--- config.mk ---
export PLATFORM = asap7
export DESIGN_NAME = collision_damage_gen_flat
export DESIGN_NICKNAME = d
export VERILOG_FILES = /design/src/rtl/collision_damage_gen_if.sv /design/src/rtl/collision_damage_gen.sv /design/src/flat_wrapper.sv
export SDC_FILE = /design/constraint.sdc
export NUM_CORES = 1
export LEC_CHECK = 0
export ABC_AREA = 1
export BUFFER_PORTS_ARGS = -buffer_cell BUFx2_ASAP7_75t_R
export CORE_ASPECT_RATIO = 1.75
export CORE_MARGIN = 1
export CORE_UTILIZATION = 40
export CORNER = BC
export DETAILED_ROUTE_END_ITERATION = 12
export HOLD_SLACK_MARGIN = 15.0
export PLACE_DENSITY = 0.58
export SYNTH_ARGS = -nofsm -noshare
export SYNTH_HDL_FRONTEND = slang
export SYNTH_SLANG_ARGS = --single-unit
--- constraint.sdc ---
# times in ps, capacitances in fF
create_clock -name clk -period 445 [get_ports clk]
set_input_delay 44.5 -clock clk [delete_from_list [all_inputs] [get_ports clk]]
set_output_delay 44.5 -clock clk [all_outputs]
set_load 1 [all_outputs]
--- src/rtl/collision_damage_gen_if.sv ---
// Handshake bundle between the main FSM / enemy table and the collision damage generator.
// The slave side is the damage generator; the master side is the main FSM plus enemy table.
interface collision_damage_gen_if #(
    parameter int NUM_ENEMIES = 8,
    parameter int X_W         = 8,
    parameter int Y_W         = 7
);
    localparam int SEL_W = $clog2(NUM_ENEMIES);

    logic             startScan;
    logic [X_W-1:0]   playerX;
    logic [Y_W-1:0]   playerY;
    logic [SEL_W-1:0] enemySel;
    logic [X_W-1:0]   enemyX;
    logic [Y_W-1:0]   enemyY;
    logic             enemyValid;
    logic             inUpdatePositionStateMain;
    logic             inGameOverState;
    logic             updateHealth;
    logic             enemyKill;
    logic [SEL_W-1:0] killIdx;
    logic             scanDone;
    logic             invulnerable;

    modport slave (
        input  startScan, playerX, playerY, enemyX, enemyY, enemyValid,
               inUpdatePositionStateMain, inGameOverState,
        output enemySel, updateHealth, enemyKill, killIdx, scanDone, invulnerable
    );

    modport master (
        output startScan, playerX, playerY, enemyX, enemyY, enemyValid,
               inUpdatePositionStateMain, inGameOverState,
        input  enemySel, updateHealth, enemyKill, killIdx, scanDone, invulnerable
    );
endinterface

--- src/rtl/collision_damage_gen.sv ---
// Per-frame enemy/player bounding-box scan issuing kill strobes and at most one
// health-damage pulse per frame, followed by a frame-counted invulnerability window.
module collision_damage_gen #(
    parameter int NUM_ENEMIES   = 8,
    parameter int X_W           = 8,
    parameter int Y_W           = 7,
    parameter int PLAYER_SIZE   = 8,
    parameter int ENEMY_SIZE    = 4,
    parameter int INVULN_FRAMES = 60
) (
    input  logic                  clk,
    input  logic                  reset,
    collision_damage_gen_if.slave bus
);
    localparam int SEL_W = $clog2(NUM_ENEMIES);
    localparam logic [SEL_W-1:0] LAST_SLOT = SEL_W'(NUM_ENEMIES - 1);
    localparam logic [X_W:0]     PSZ_X     = (X_W + 1)'(PLAYER_SIZE);
    localparam logic [X_W:0]     ESZ_X     = (X_W + 1)'(ENEMY_SIZE);
    localparam logic [Y_W:0]     PSZ_Y     = (Y_W + 1)'(PLAYER_SIZE);
    localparam logic [Y_W:0]     ESZ_Y     = (Y_W + 1)'(ENEMY_SIZE);
    localparam logic [7:0]       INV_LOAD  = 8'(INVULN_FRAMES);

    typedef enum logic [1:0] {IDLE, SCAN, DONE, PENDING} state_t;

    state_t           r_state;
    state_t           w_next_state;
    logic [SEL_W-1:0] r_sel;
    logic             r_hit;
    logic [7:0]       r_inv_cnt;

    logic [X_W:0] w_ex, w_px;
    logic [Y_W:0] w_ey, w_py;
    logic         w_overlap;
    logic         w_hit_slot;
    logic         w_invuln;

    // One extra bit on every sum so boxes near the coordinate maximum never wrap.
    assign w_ex = {1'b0, bus.enemyX};
    assign w_px = {1'b0, bus.playerX};
    assign w_ey = {1'b0, bus.enemyY};
    assign w_py = {1'b0, bus.playerY};

    assign w_overlap = (w_ex < (w_px + PSZ_X)) && (w_px < (w_ex + ESZ_X)) &&
                       (w_ey < (w_py + PSZ_Y)) && (w_py < (w_ey + ESZ_Y));
    assign w_hit_slot = bus.enemyValid && w_overlap;
    assign w_invuln   = (r_inv_cnt != 8'd0);

    assign bus.enemySel     = r_sel;
    assign bus.killIdx      = r_sel;
    assign bus.invulnerable = w_invuln;

    always_ff @(posedge clk) begin
        if (reset || bus.inGameOverState) begin
            r_state   <= IDLE;
            r_sel     <= '0;
            r_hit     <= 1'b0;
            r_inv_cnt <= 8'd0;
        end else begin
            r_state <= w_next_state;
            unique case (r_state)
                IDLE: begin
                    if (bus.startScan) begin
                        r_hit <= 1'b0;
                        if (w_invuln) r_inv_cnt <= r_inv_cnt - 8'd1;
                    end
                end
                SCAN: begin
                    if (w_hit_slot && !w_invuln) r_hit <= 1'b1;
                    r_sel <= (r_sel == LAST_SLOT) ? '0 : r_sel + 1'b1;
                end
                DONE: begin
                end
                PENDING: begin
                    // A frame tick here only ages the window; the scan for that frame is skipped.
                    if (bus.startScan && w_invuln) r_inv_cnt <= r_inv_cnt - 8'd1;
                    if (bus.inUpdatePositionStateMain) begin
                        r_inv_cnt <= INV_LOAD;
                        r_hit     <= 1'b0;
                    end
                end
                default: begin
                end
            endcase
        end
    end

    always_comb begin
        w_next_state     = r_state;
        bus.enemyKill    = 1'b0;
        bus.updateHealth = 1'b0;
        bus.scanDone     = 1'b0;
        unique case (r_state)
            IDLE: begin
                if (bus.startScan) w_next_state = SCAN;
            end
            SCAN: begin
                bus.enemyKill = w_hit_slot;
                if (r_sel == LAST_SLOT) w_next_state = DONE;
            end
            DONE: begin
                bus.scanDone = 1'b1;
                w_next_state = r_hit ? PENDING : IDLE;
            end
            PENDING: begin
                bus.updateHealth = bus.inUpdatePositionStateMain;
                if (bus.inUpdatePositionStateMain) w_next_state = IDLE;
            end
            default: begin
                w_next_state = IDLE;
            end
        endcase
    end
endmodule

--- src/flat_wrapper.sv ---
// flat-port wrapper written by rule: the top's interface ports become plain ports
module collision_damage_gen_flat 
#(
    parameter int NUM_ENEMIES   = 8,
    parameter int X_W           = 8,
    parameter int Y_W           = 7,
    parameter int PLAYER_SIZE   = 8,
    parameter int ENEMY_SIZE    = 4,
    parameter int INVULN_FRAMES = 60
)
  (clk, reset, bus_startScan, bus_playerX, bus_playerY, bus_enemyX, bus_enemyY, bus_enemyValid, bus_inUpdatePositionStateMain, bus_inGameOverState, bus_enemySel, bus_updateHealth, bus_enemyKill, bus_killIdx, bus_scanDone, bus_invulnerable);
  collision_damage_gen_if #(.NUM_ENEMIES(NUM_ENEMIES), .X_W(X_W), .Y_W(Y_W)) bus_i ();
  input  logic clk;
  input  logic reset;
  input wire logic [$bits(bus_i.startScan)-1:0] bus_startScan;
  input wire logic [$bits(bus_i.playerX)-1:0] bus_playerX;
  input wire logic [$bits(bus_i.playerY)-1:0] bus_playerY;
  input wire logic [$bits(bus_i.enemyX)-1:0] bus_enemyX;
  input wire logic [$bits(bus_i.enemyY)-1:0] bus_enemyY;
  input wire logic [$bits(bus_i.enemyValid)-1:0] bus_enemyValid;
  input wire logic [$bits(bus_i.inUpdatePositionStateMain)-1:0] bus_inUpdatePositionStateMain;
  input wire logic [$bits(bus_i.inGameOverState)-1:0] bus_inGameOverState;
  output wire logic [$bits(bus_i.enemySel)-1:0] bus_enemySel;
  output wire logic [$bits(bus_i.updateHealth)-1:0] bus_updateHealth;
  output wire logic [$bits(bus_i.enemyKill)-1:0] bus_enemyKill;
  output wire logic [$bits(bus_i.killIdx)-1:0] bus_killIdx;
  output wire logic [$bits(bus_i.scanDone)-1:0] bus_scanDone;
  output wire logic [$bits(bus_i.invulnerable)-1:0] bus_invulnerable;
  assign bus_i.startScan = bus_startScan;
  assign bus_i.playerX = bus_playerX;
  assign bus_i.playerY = bus_playerY;
  assign bus_i.enemyX = bus_enemyX;
  assign bus_i.enemyY = bus_enemyY;
  assign bus_i.enemyValid = bus_enemyValid;
  assign bus_i.inUpdatePositionStateMain = bus_inUpdatePositionStateMain;
  assign bus_i.inGameOverState = bus_inGameOverState;
  assign bus_enemySel = bus_i.enemySel;
  assign bus_updateHealth = bus_i.updateHealth;
  assign bus_enemyKill = bus_i.enemyKill;
  assign bus_killIdx = bus_i.killIdx;
  assign bus_scanDone = bus_i.scanDone;
  assign bus_invulnerable = bus_i.invulnerable;
  collision_damage_gen #(.NUM_ENEMIES(NUM_ENEMIES), .X_W(X_W), .Y_W(Y_W), .PLAYER_SIZE(PLAYER_SIZE), .ENEMY_SIZE(ENEMY_SIZE), .INVULN_FRAMES(INVULN_FRAMES)) u_core (.clk(clk), .reset(reset), .bus(bus_i));
endmodule
==> flow_summary_export.csv, run 1 <==
group,metric,value,unit
sta,whs,34.20,ps
clocking,postCtsHoldBufs,0,
global_route,grt_pass1_wl,866,µm
sta,hold_viol_final,0,
placement,port_buffers,45,
floorplan,start_util,41.61,%
synth,synth_area,29.60,µm²
sta,fin_tns_setup,0,ps
floorplan,die_w,8.502,µm
detailed_routing,wirelength,499,µm
placement,dpl_cell_area,33.81,µm²
clocking,cts_made_buffers,3,
floorplan,die_h,13.38,µm
detailed_routing,vias_per_cell,5.425,
sta,fin_skew,1.543,ps
clocking,path_clk_slew,14,ps
clocking,clk_path_buf_depth,2,
cells_and_area,final_nets,348,
cells_and_area,layout_commonest_cell,"INVx1",
critical_path,crit_chain,"BUFx2, NAND3x1, NOR3x1, XOR2x2, OAI21x1, NOR3x1, NOR2x1, AND3x1, BUFx2",
cells_and_area,final_cell_mix,"INVx1 (46), BUFx2 (45), NAND2x1 (38)",
critical_path,worstSetupPathType,"in2out",
clocking,cts_tree,"done",
clocking,clk_latency,37,ps
power_and_ir_drop,p_leak,21.07,nW
sta,period_minus_slack,259.4,ps
critical_path,required,401,ps
cells_and_area,stdcell_count,393,
synth,synth-compound-area-share,27.68,%
detailed_routing,wire_per_inst,1.270,µm
clocking,cts-root-buf,"BUFx4",
placement,gp_congestion,0.5207,
synth,syn_inst,278,
sta,worst_pin_slew,81.48,ps
critical_path,crit_family,"simple AND/OR/NAND/NOR gates",
cells_and_area,nFillCells,448,
placement,pre_cts_slack,186.0,ps
sta,setup_slack,185.6,ps
floorplan,core-area,71.14,µm²
sta,rsz0062_at_grt,"false",
detailed_routing,route.detailed.drc,0,
sta,slew_headroom,74.54,%
critical_path,cp-end-kind,"output port",
synth,synth.yosys.seq_area_share,13.79,%
critical_path,crit_buf_inv,2,
critical_path,max_stage_delay,28,ps
critical_path,crit_arrival,215,ps
sta,setup_viol,0,
global_route,globalRouteTotalUtil,5.856,%
synth,ys_ff_latch,14,
synth,synth-warning-count,1,
cells_and_area,design_area,34.23,µm²
sta,timing.final.crit_share,58.29,%
synth,syn_nets,314,
cells_and_area,syn_to_final_growth,15.67,%
synth,synth.avg_cell_area,0.1065,µm²
synth,synthFlopType,"DFFHQNx1",
global_route,grt_pass1_vias,2308,
detailed_routing,dr.pass1.iters,2,
floorplan,die_area,113.7,µm²
detailed_routing,ant_nets,0,
critical_path,worstPathMaxFanout,7,
run_status,outcome,"completed",
power_and_ir_drop,ir_drop,4752,µV
job,cap_violations,0,
synth,synth_comb_area_leader,"simple AND/OR/NAND/NOR gates",
synth,synth-simple-area-share,39.95,%
cells_and_area,drive_gt1_share,30.55,%
sta,fmax,3855,MHz
placement,dp_cells,389,
synth,synth_xor_area_share,5.961,%
critical_path,slowest_stage,"XOR2x2",
cells_and_area,multiInputGateArea,22.05,µm²
cells_and_area,num_antenna_cells,0,
clocking,post_cts_resized,0,
cells_and_area,seqCellArea,4.082,µm²
clocking,cts_setup_buffers,0,
clocking,htree_num_levels,1,
placement,hpwlAfterDp,452.9,µm
detailed_routing,num_vias,2132,
synth,ys_types,29,
global_route,gr-total-overflow,0,
floorplan,io_pins,46,
synth,synth-adder-area-share,0.8867,%
detailed_routing,drt-initial-drc-count,7,
floorplan,fp-row-count,41,
critical_path,startpoint_type,"input pin",
clocking,cts_num_sinks,14,
min_path,min_path_type,"in2reg",
global_route,grt_max_degree,12,
synth,ys_async_sr_fraction,0,%
power_and_ir_drop,powerDensity,16310,nW/µm²
sta,drv_slew,0,
==> state kept, by name (all words and copies together), names as in the netlist <==
| register | flops |
|---|---|
| u_core.bus.enemySel | 3 |
| u_core.r_hit | 1 |
| u_core.r_inv_cnt | 8 |
| u_core.r_state | 2 |
==> final cells by class <==
| cell class | count | share of cell area [%] |
|---|---|---|
| clock buffers | 4 | 1.235 |
| inverters | 46 | 5.877 |
| multi-input cells | 202 | 64.40 |
| flip-flops and latches | 14 | 11.93 |
| well taps | 82 | 6.985 |
| repair buffers | 45 | 9.583 |
==> Yosys cell counts, types with 2 or more instances <==
cell / number / area share, %
NAND2x2: 2 / 0.99
NOR3x1: 4 / 2.2
BUFx3: 2 / 0.59
OR2x2: 2 / 0.59
BUFx2: 12 / 3.0
AO22x1: 2 / 0.89
XNOR2x2: 2 / 1.1
NAND2x1: 38 / 11
AOI21x1: 28 / 11
OAI21x1: 19 / 7.5
INVx1: 46 / 6.8
NOR2x1: 30 / 8.9
AND2x2: 11 / 3.3
AO21x2: 2 / 0.69
OA21x2: 10 / 3.4
AND3x1: 8 / 2.4
DFFHQNx1: 14 / 14
AO21x1: 11 / 3.3
MAJx2: 2 / 0.89
XOR2x2: 9 / 4.9
NAND3x1: 14 / 7.6
OR3x4: 2 / 0.89
AND3x4: 2 / 1.4
==> metrics by stage <==
stage                     power, mW  util, %
final                        0.5582    48.12
after global routing         0.5830    48.12
after CTS                    0.5635    48.12
after detailed placement     0.5254    47.53
after global placement       0.5254    47.53
after floorplan              0.5287        -
==> layer usage <==
| metal | track usage [%] | routed length [µm] | vias to the layer above |
|---|---|---|---|
| M1 | - | - | 949 |
| M4 | 1.667 | 24 | 32 |
| M2 | 8.846 | 147 | 1099 |
| M3 | 14.33 | 289 | 52 |
| M6 | 0 | 0 | 0 |
| M5 | 3.146 | 37 | 0 |
| M7 | 0 | 0 | - |
==> cells by family after synthesis <==
kind of cell	Yosys count
compound gates	74
xor+xnor	11
fa+ha+maj	2
buf+inv	62
flops	14
simple gates	115
==> report_power, final <==
group / switching, mW / total [mW] / internal [mW]
logic: 0.247 / 0.431 / 0.184
clock network: 0.0164 / 0.0380 / 0.0215
registers: 0.0145 / 0.0892 / 0.0746
total: 0.278 / 0.558 / 0.280
==> path summary, 6_finish.rpt <==
path                       startpoint                     end  slack [ps]  cells after the start
hold reg to reg          u_core.r_hit            u_core.r_hit          36                      1
setup reg to reg  u_core.r_inv_cnt[1]     u_core.r_inv_cnt[5]         213                      8
setup / recovery        bus_enemyX[2]           bus_enemyKill         186                      9
hold / removal    bus_inGameOverState  u_core.bus.enemySel[1]          34                      3
==> worst min-delay path: stages <==
cell	delay, ps
BUFx2	10
NOR2x1	13
AND3x1	15
No activity file was read; power rests on OpenSTA's default activity.
==> run 2: changes to the inputs <==
Settings changed: PLACE_DENSITY 0.58 to 0.61.
Clock period 445 ps to 230 ps, I/O delays scaled along.
==> flow_summary_export.csv, run 2 (synthesis gave the netlist of run 1 again) <==
group,metric,value,unit
power_and_ir_drop,switching_share,48.27,%
detailed_routing,wirelength,491,µm
cells_and_area,final_cell_mix,"BUFx2 (47), INVx1 (46), NAND2x1 (38)",
sta,rsz0062_at_grt,"false",
clocking,cts-root-buf,"BUFx4",
cells_and_area,largest_reg_flops,8,
clocking,post_cts_resized,0,
cells_and_area,nFillCells,439,
sta,fmax,4573,MHz
floorplan,start_util,41.61,%
cells_and_area,stdcell_count,401,
cells_and_area,regMostFlops,"u_core.r_inv_cnt",
min_path,min_path_type,"in2reg",
placement,dpl_cell_area,34.39,µm²
sta,timing.final.crit_share,95.08,%
cells_and_area,syn_to_final_growth,18.13,%
detailed_routing,num_vias,2131,
placement,hpwlAfterDp,451.2,µm
sta,setup_viol,0,
critical_path,r2r-start,"u_core.r_inv_cnt[0]",
detailed_routing,wl_m2,155,µm
floorplan,die_area,113.7,µm²
sta,fin_tns_setup,0,ps
detailed_routing,ant_nets,0,
cells_and_area,final_nets,356,
global_route,grt_pass1_wl,861,µm
power_and_ir_drop,p_int,590.4,µW
critical_path,startpoint_type,"flip-flop",
clocking,path_clk_slew,14,ps
sta,drv_slew,0,
power_and_ir_drop,combPwrFrac,78.5,%
global_route,gr-total-overflow,0,
sta,setup_slack,11.32,ps
clocking,cts_made_buffers,3,
placement,dp_cells,395,
critical_path,crit_start,"u_core.r_inv_cnt[0]",
cells_and_area,num_antenna_cells,0,
detailed_routing,dr_wl_m3,274,µm
run_status,outcome,"completed",
cells_and_area,design_area,34.96,µm²
placement,port_buffers,45,
clocking,htree_num_levels,1,
power_and_ir_drop,p_seq_share,15.1,%
critical_path,cp-end-kind,"flip-flop",
critical_path,crit_arrival,243,ps
detailed_routing,dr.pass1.iters,2,
sta,hold_viol_final,0,
clocking,clk_latency,37,ps
job,cap_violations,0,
floorplan,io_pins,46,
detailed_routing,drt-initial-drc-count,15,
critical_path,worstSetupPathType,"reg2reg",
detailed_routing,route.detailed.drc,0,
critical_path,required,254,ps
floorplan,die_w,8.502,µm
detailed_routing,vias_per_cell,5.314,
power_and_ir_drop,p_leak,21.65,nW
placement,gp_congestion,0.5186,
floorplan,core-area,71.14,µm²
critical_path,worstPathMaxFanout,8,
sta,period_minus_slack,218.7,ps
cells_and_area,layout_commonest_cell,"BUFx2",
clocking,cts_num_sinks,14,
global_route,globalRouteTotalUtil,5.753,%
clocking,clk_path_buf_depth,2,
cells_and_area,post-route-util,49.15,%
clocking,cts_setup_buffers,0,
cells_and_area,drive_gt1_share,32.29,%
detailed_routing,wire_per_inst,1.224,µm
sta,fin_skew,1.446,ps
min_path,min_from,"reset",
global_route,grt_pass1_vias,2252,
sta,worst_pin_slew,83.73,ps
detailed_routing,wl_m4,28,µm
power_and_ir_drop,powerDensity,32650,nW/µm²
power_and_ir_drop,clockPowerShare,6.4,%
global_route,grt_max_degree,10,
floorplan,fp-row-count,41,
placement,pre_cts_slack,14.09,ps
floorplan,die_h,13.38,µm
power_and_ir_drop,ir_drop,9106,µV
sta,slew_headroom,73.83,%
clocking,cts_tree,"done",
power_and_ir_drop,switchingPower,551.0,µW
## run 2: changes by cell type in the layout (fill, tap and decap cells not counted)
| cell | delta |
|---|---|
| BUFx6f | +1 |
| BUFx2 | +2 |
| BUFx3 | +5 |
## run 2: what timing repair did
| action | 4_1_cts | 5_1_grt |
|---|---|---|
| endpoints found under the setup margin | 0 | 0 |
| hold endpoints to repair | 1 | 0 |
| hold buffers | 2 | 0 |
## run 2: per-stage QoR
stage	hold slack (ps)	total power, mW
finish	25.10	1.141
global route	25.01	1.190
CTS	25.21	1.153
detailed placement	36.40	1.079
global placement	36.06	1.077
floorplan	35.14	1.023
## run 2: worst paths after layout
path,end,slack [ps],cells past startpoint
max,u_core.r_inv_cnt[7],11,8
min,u_core.bus.enemySel[2],25,4
max reg2reg,u_core.r_inv_cnt[7],11,8
min reg2reg,u_core.r_hit,36,1
## run 2: critical path: stages, from the launching register on
cell and delay (ps):
DFFHQNx1 44, AND3x2 29, AND3x4 23, AND3x4 22, NAND2x2 9, AO21x2 32, NAND2x2 23, NAND2x1 10
AOI21x1 10
## run 2: per-layer routing
layer  vias up  GRT usage [%]  part of all wire (%)
M2        1078          10.08                    32
M5           0          2.813                   6.9
M3          60          13.24                    56
M1         965              -                     -
M6           0              0                     0
M7           -              0                     0
M4          28          1.554                   5.7
## run 2: final cells by class
| cell class | count | area [µm²] | share of cell area [%] |
|---|---|---|---|
| repair buffers | 53 | 4.010 | 11.47 |
| inverters | 46 | 2.012 | 5.755 |
| clock buffers | 4 | 0.4228 | 1.209 |
| well taps | 82 | 2.391 | 6.839 |
| multi-input cells | 202 | 22.05 | 63.05 |
| flip-flops and latches | 14 | 4.082 | 11.68 |
## run 2: power groups by stage
stage                     Sequential, mW  Combinational, mW  Clock (mW)
after floorplan                    0.173              0.850           0
after global placement             0.177              0.900           0
after detailed placement           0.177              0.902           0
after CTS                          0.173              0.906      0.0738
after global routing               0.175              0.938      0.0761
final                              0.173              0.896      0.0727
==> run 3: changes to the inputs <==
Settings changed: PLACE_DENSITY 0.61 to 0.68.
==> flow_summary_export.csv, run 3 (synthesis gave the netlist of run 1 again) <==
group,metric,value,unit
run_status,outcome,"completed",
clocking,htree_num_levels,1,
min_path,hold_depth,4,
critical_path,cp-end-kind,"flip-flop",
placement,dp_cells,395,
job,cap_violations,0,
clocking,cts_made_buffers,3,
clocking,cts_tree,"done",
sta,period_minus_slack,219.8,ps
critical_path,required,255,ps
clocking,cts-root-buf,"BUFx4",
critical_path,startpoint_type,"flip-flop",
min_path,min_from,"reset",
power_and_ir_drop,p_leak,21.64,nW
cells_and_area,num_antenna_cells,0,
critical_path,worstSetupPathType,"reg2reg",
detailed_routing,vias_per_cell,5.431,
clocking,clk_path_buf_depth,2,
global_route,grt_pass1_wl,872,µm
global_route,gr-total-overflow,0,
sta,setup_viol,0,
floorplan,start_util,41.61,%
min_path,min_path_type,"in2reg",
cells_and_area,final_nets,356,
min_path,hold_end,"u_core.bus.enemySel[2]",
detailed_routing,route.detailed.drc,0,
global_route,globalRouteTotalUtil,5.816,%
detailed_routing,dr.pass1.iters,4,
cells_and_area,drive_gt1_share,32.29,%
floorplan,core-area,71.14,µm²
critical_path,worstPathMaxFanout,8,
clocking,path_clk_slew,14,ps
cells_and_area,layout_commonest_cell,"BUFx2",
global_route,grt_max_degree,10,
power_and_ir_drop,powerDensity,32470,nW/µm²
critical_path,crit_arrival,245,ps
detailed_routing,wire_per_inst,1.214,µm
sta,fin_tns_setup,0,ps
critical_path,r2r_end,"u_core.r_inv_cnt[5]",
detailed_routing,num_vias,2178,
cells_and_area,syn_to_final_growth,18.13,%
sta,fmax,4549,MHz
cells_and_area,post-route-util,49.15,%
detailed_routing,wirelength,487,µm
sta,drv_slew,0,
critical_path,r2r_slack,10,ps
placement,port_buffers,45,
sta,timing.final.crit_share,95.58,%
global_route,grt_pass1_vias,2265,
placement,gp_congestion,0.5136,
clocking,post_cts_resized,0,
floorplan,io_pins,46,
cells_and_area,final_cell_mix,"BUFx2 (47), INVx1 (46), NAND2x1 (38)",
cells_and_area,stdcell_count,401,
sta,slew_headroom,75.23,%
floorplan,fp-row-count,41,
critical_path,r2r-start,"u_core.r_inv_cnt[1]",
detailed_routing,ant_nets,0,
cells_and_area,regMostFlops,"u_core.r_inv_cnt",
sta,worst_pin_slew,79.25,ps
cells_and_area,largest_reg_flops,8,
power_and_ir_drop,total_power,1.135,mW
power_and_ir_drop,ir_drop,10790,µV
sta,rsz0062_at_grt,"false",
floorplan,die_area,113.7,µm²
clocking,cts_num_sinks,14,
sta,hold_viol_final,0,
placement,hpwlAfterDp,442.9,µm
detailed_routing,drt-initial-drc-count,25,
sta,fin_skew,1.258,ps
critical_path,rr_worst_depth,8,
clocking,clk_latency,37,ps
floorplan,die_w,8.502,µm
floorplan,die_h,13.38,µm
## run 3: cell counts in the layout (fill, tap and decap cells not counted)
Identical to the previous run, type by type.
## run 3: cell type report
type | count | area (µm²)
clock buffer | 4 | 0.4228
multi-input combinational | 202 | 22.05
tap | 82 | 2.391
inverter | 46 | 2.012
fill | 417 | 36.17
timing repair buffer | 53 | 4.010
sequential | 14 | 4.082
## run 3: timing repair
| item | CTS | global route |
|---|---|---|
| endpoints found under the hold margin | 1 | 0 |
| hold buffers | 2 | 0 |
| setup buffers | 0 | 0 |
## run 3: through the flow
step                      setup WS, ps  instance area (µm²)  hold WS (ps)
after floorplan                  28.88                29.60         35.14
after global routing             3.298                34.96         25.69
after global placement           11.54                34.39         36.07
after detailed placement         10.83                34.39         36.20
final                            10.16                34.96         24.85
after CTS                        10.11                34.96         24.83
## run 3: critical path, stage by stage (launching register included)
cell and delay, ps:
DFFHQNx1 44, AND3x2 29, AND3x4 24, AND3x4 22
NAND2x2 9, AO21x2 33, NAND2x2 25, NAND2x1 11
AOI21x1 10
## run 3: worst max path at each step
stage                        startpoint                  end  slack, ps  cells past startpoint
global placement          bus_enemyX[2]        bus_enemyKill         12                      9
global route        u_core.r_inv_cnt[1]  u_core.r_inv_cnt[5]          3                      8
finish              u_core.r_inv_cnt[1]  u_core.r_inv_cnt[5]         10                      8
detailed placement        bus_enemyX[2]        bus_enemyKill         11                      9
floorplan           u_core.r_inv_cnt[1]  u_core.r_inv_cnt[3]         29                      8
CTS                       bus_enemyX[2]        bus_enemyKill         10                      9
## run 3: power by group
part / switching (mW) / total [mW] / internal (mW)
clock: 0.0318 / 0.0734 / 0.0417
combinational: 0.492 / 0.889 / 0.397
sequential: 0.0284 / 0.173 / 0.144
## run 3: layer usage
| metal | up-vias | GRT usage (%) | wire length, µm |
|---|---|---|---|
| M1 | 965 | - | - |
| M2 | 1110 | 10.20 | 151 |
| M3 | 74 | 13.51 | 274 |
| M4 | 29 | 1.743 | 30 |
| M5 | 0 | 2.480 | 30 |
| M6 | 0 | 0 | 0 |
| M7 | - | 0 | 0 |
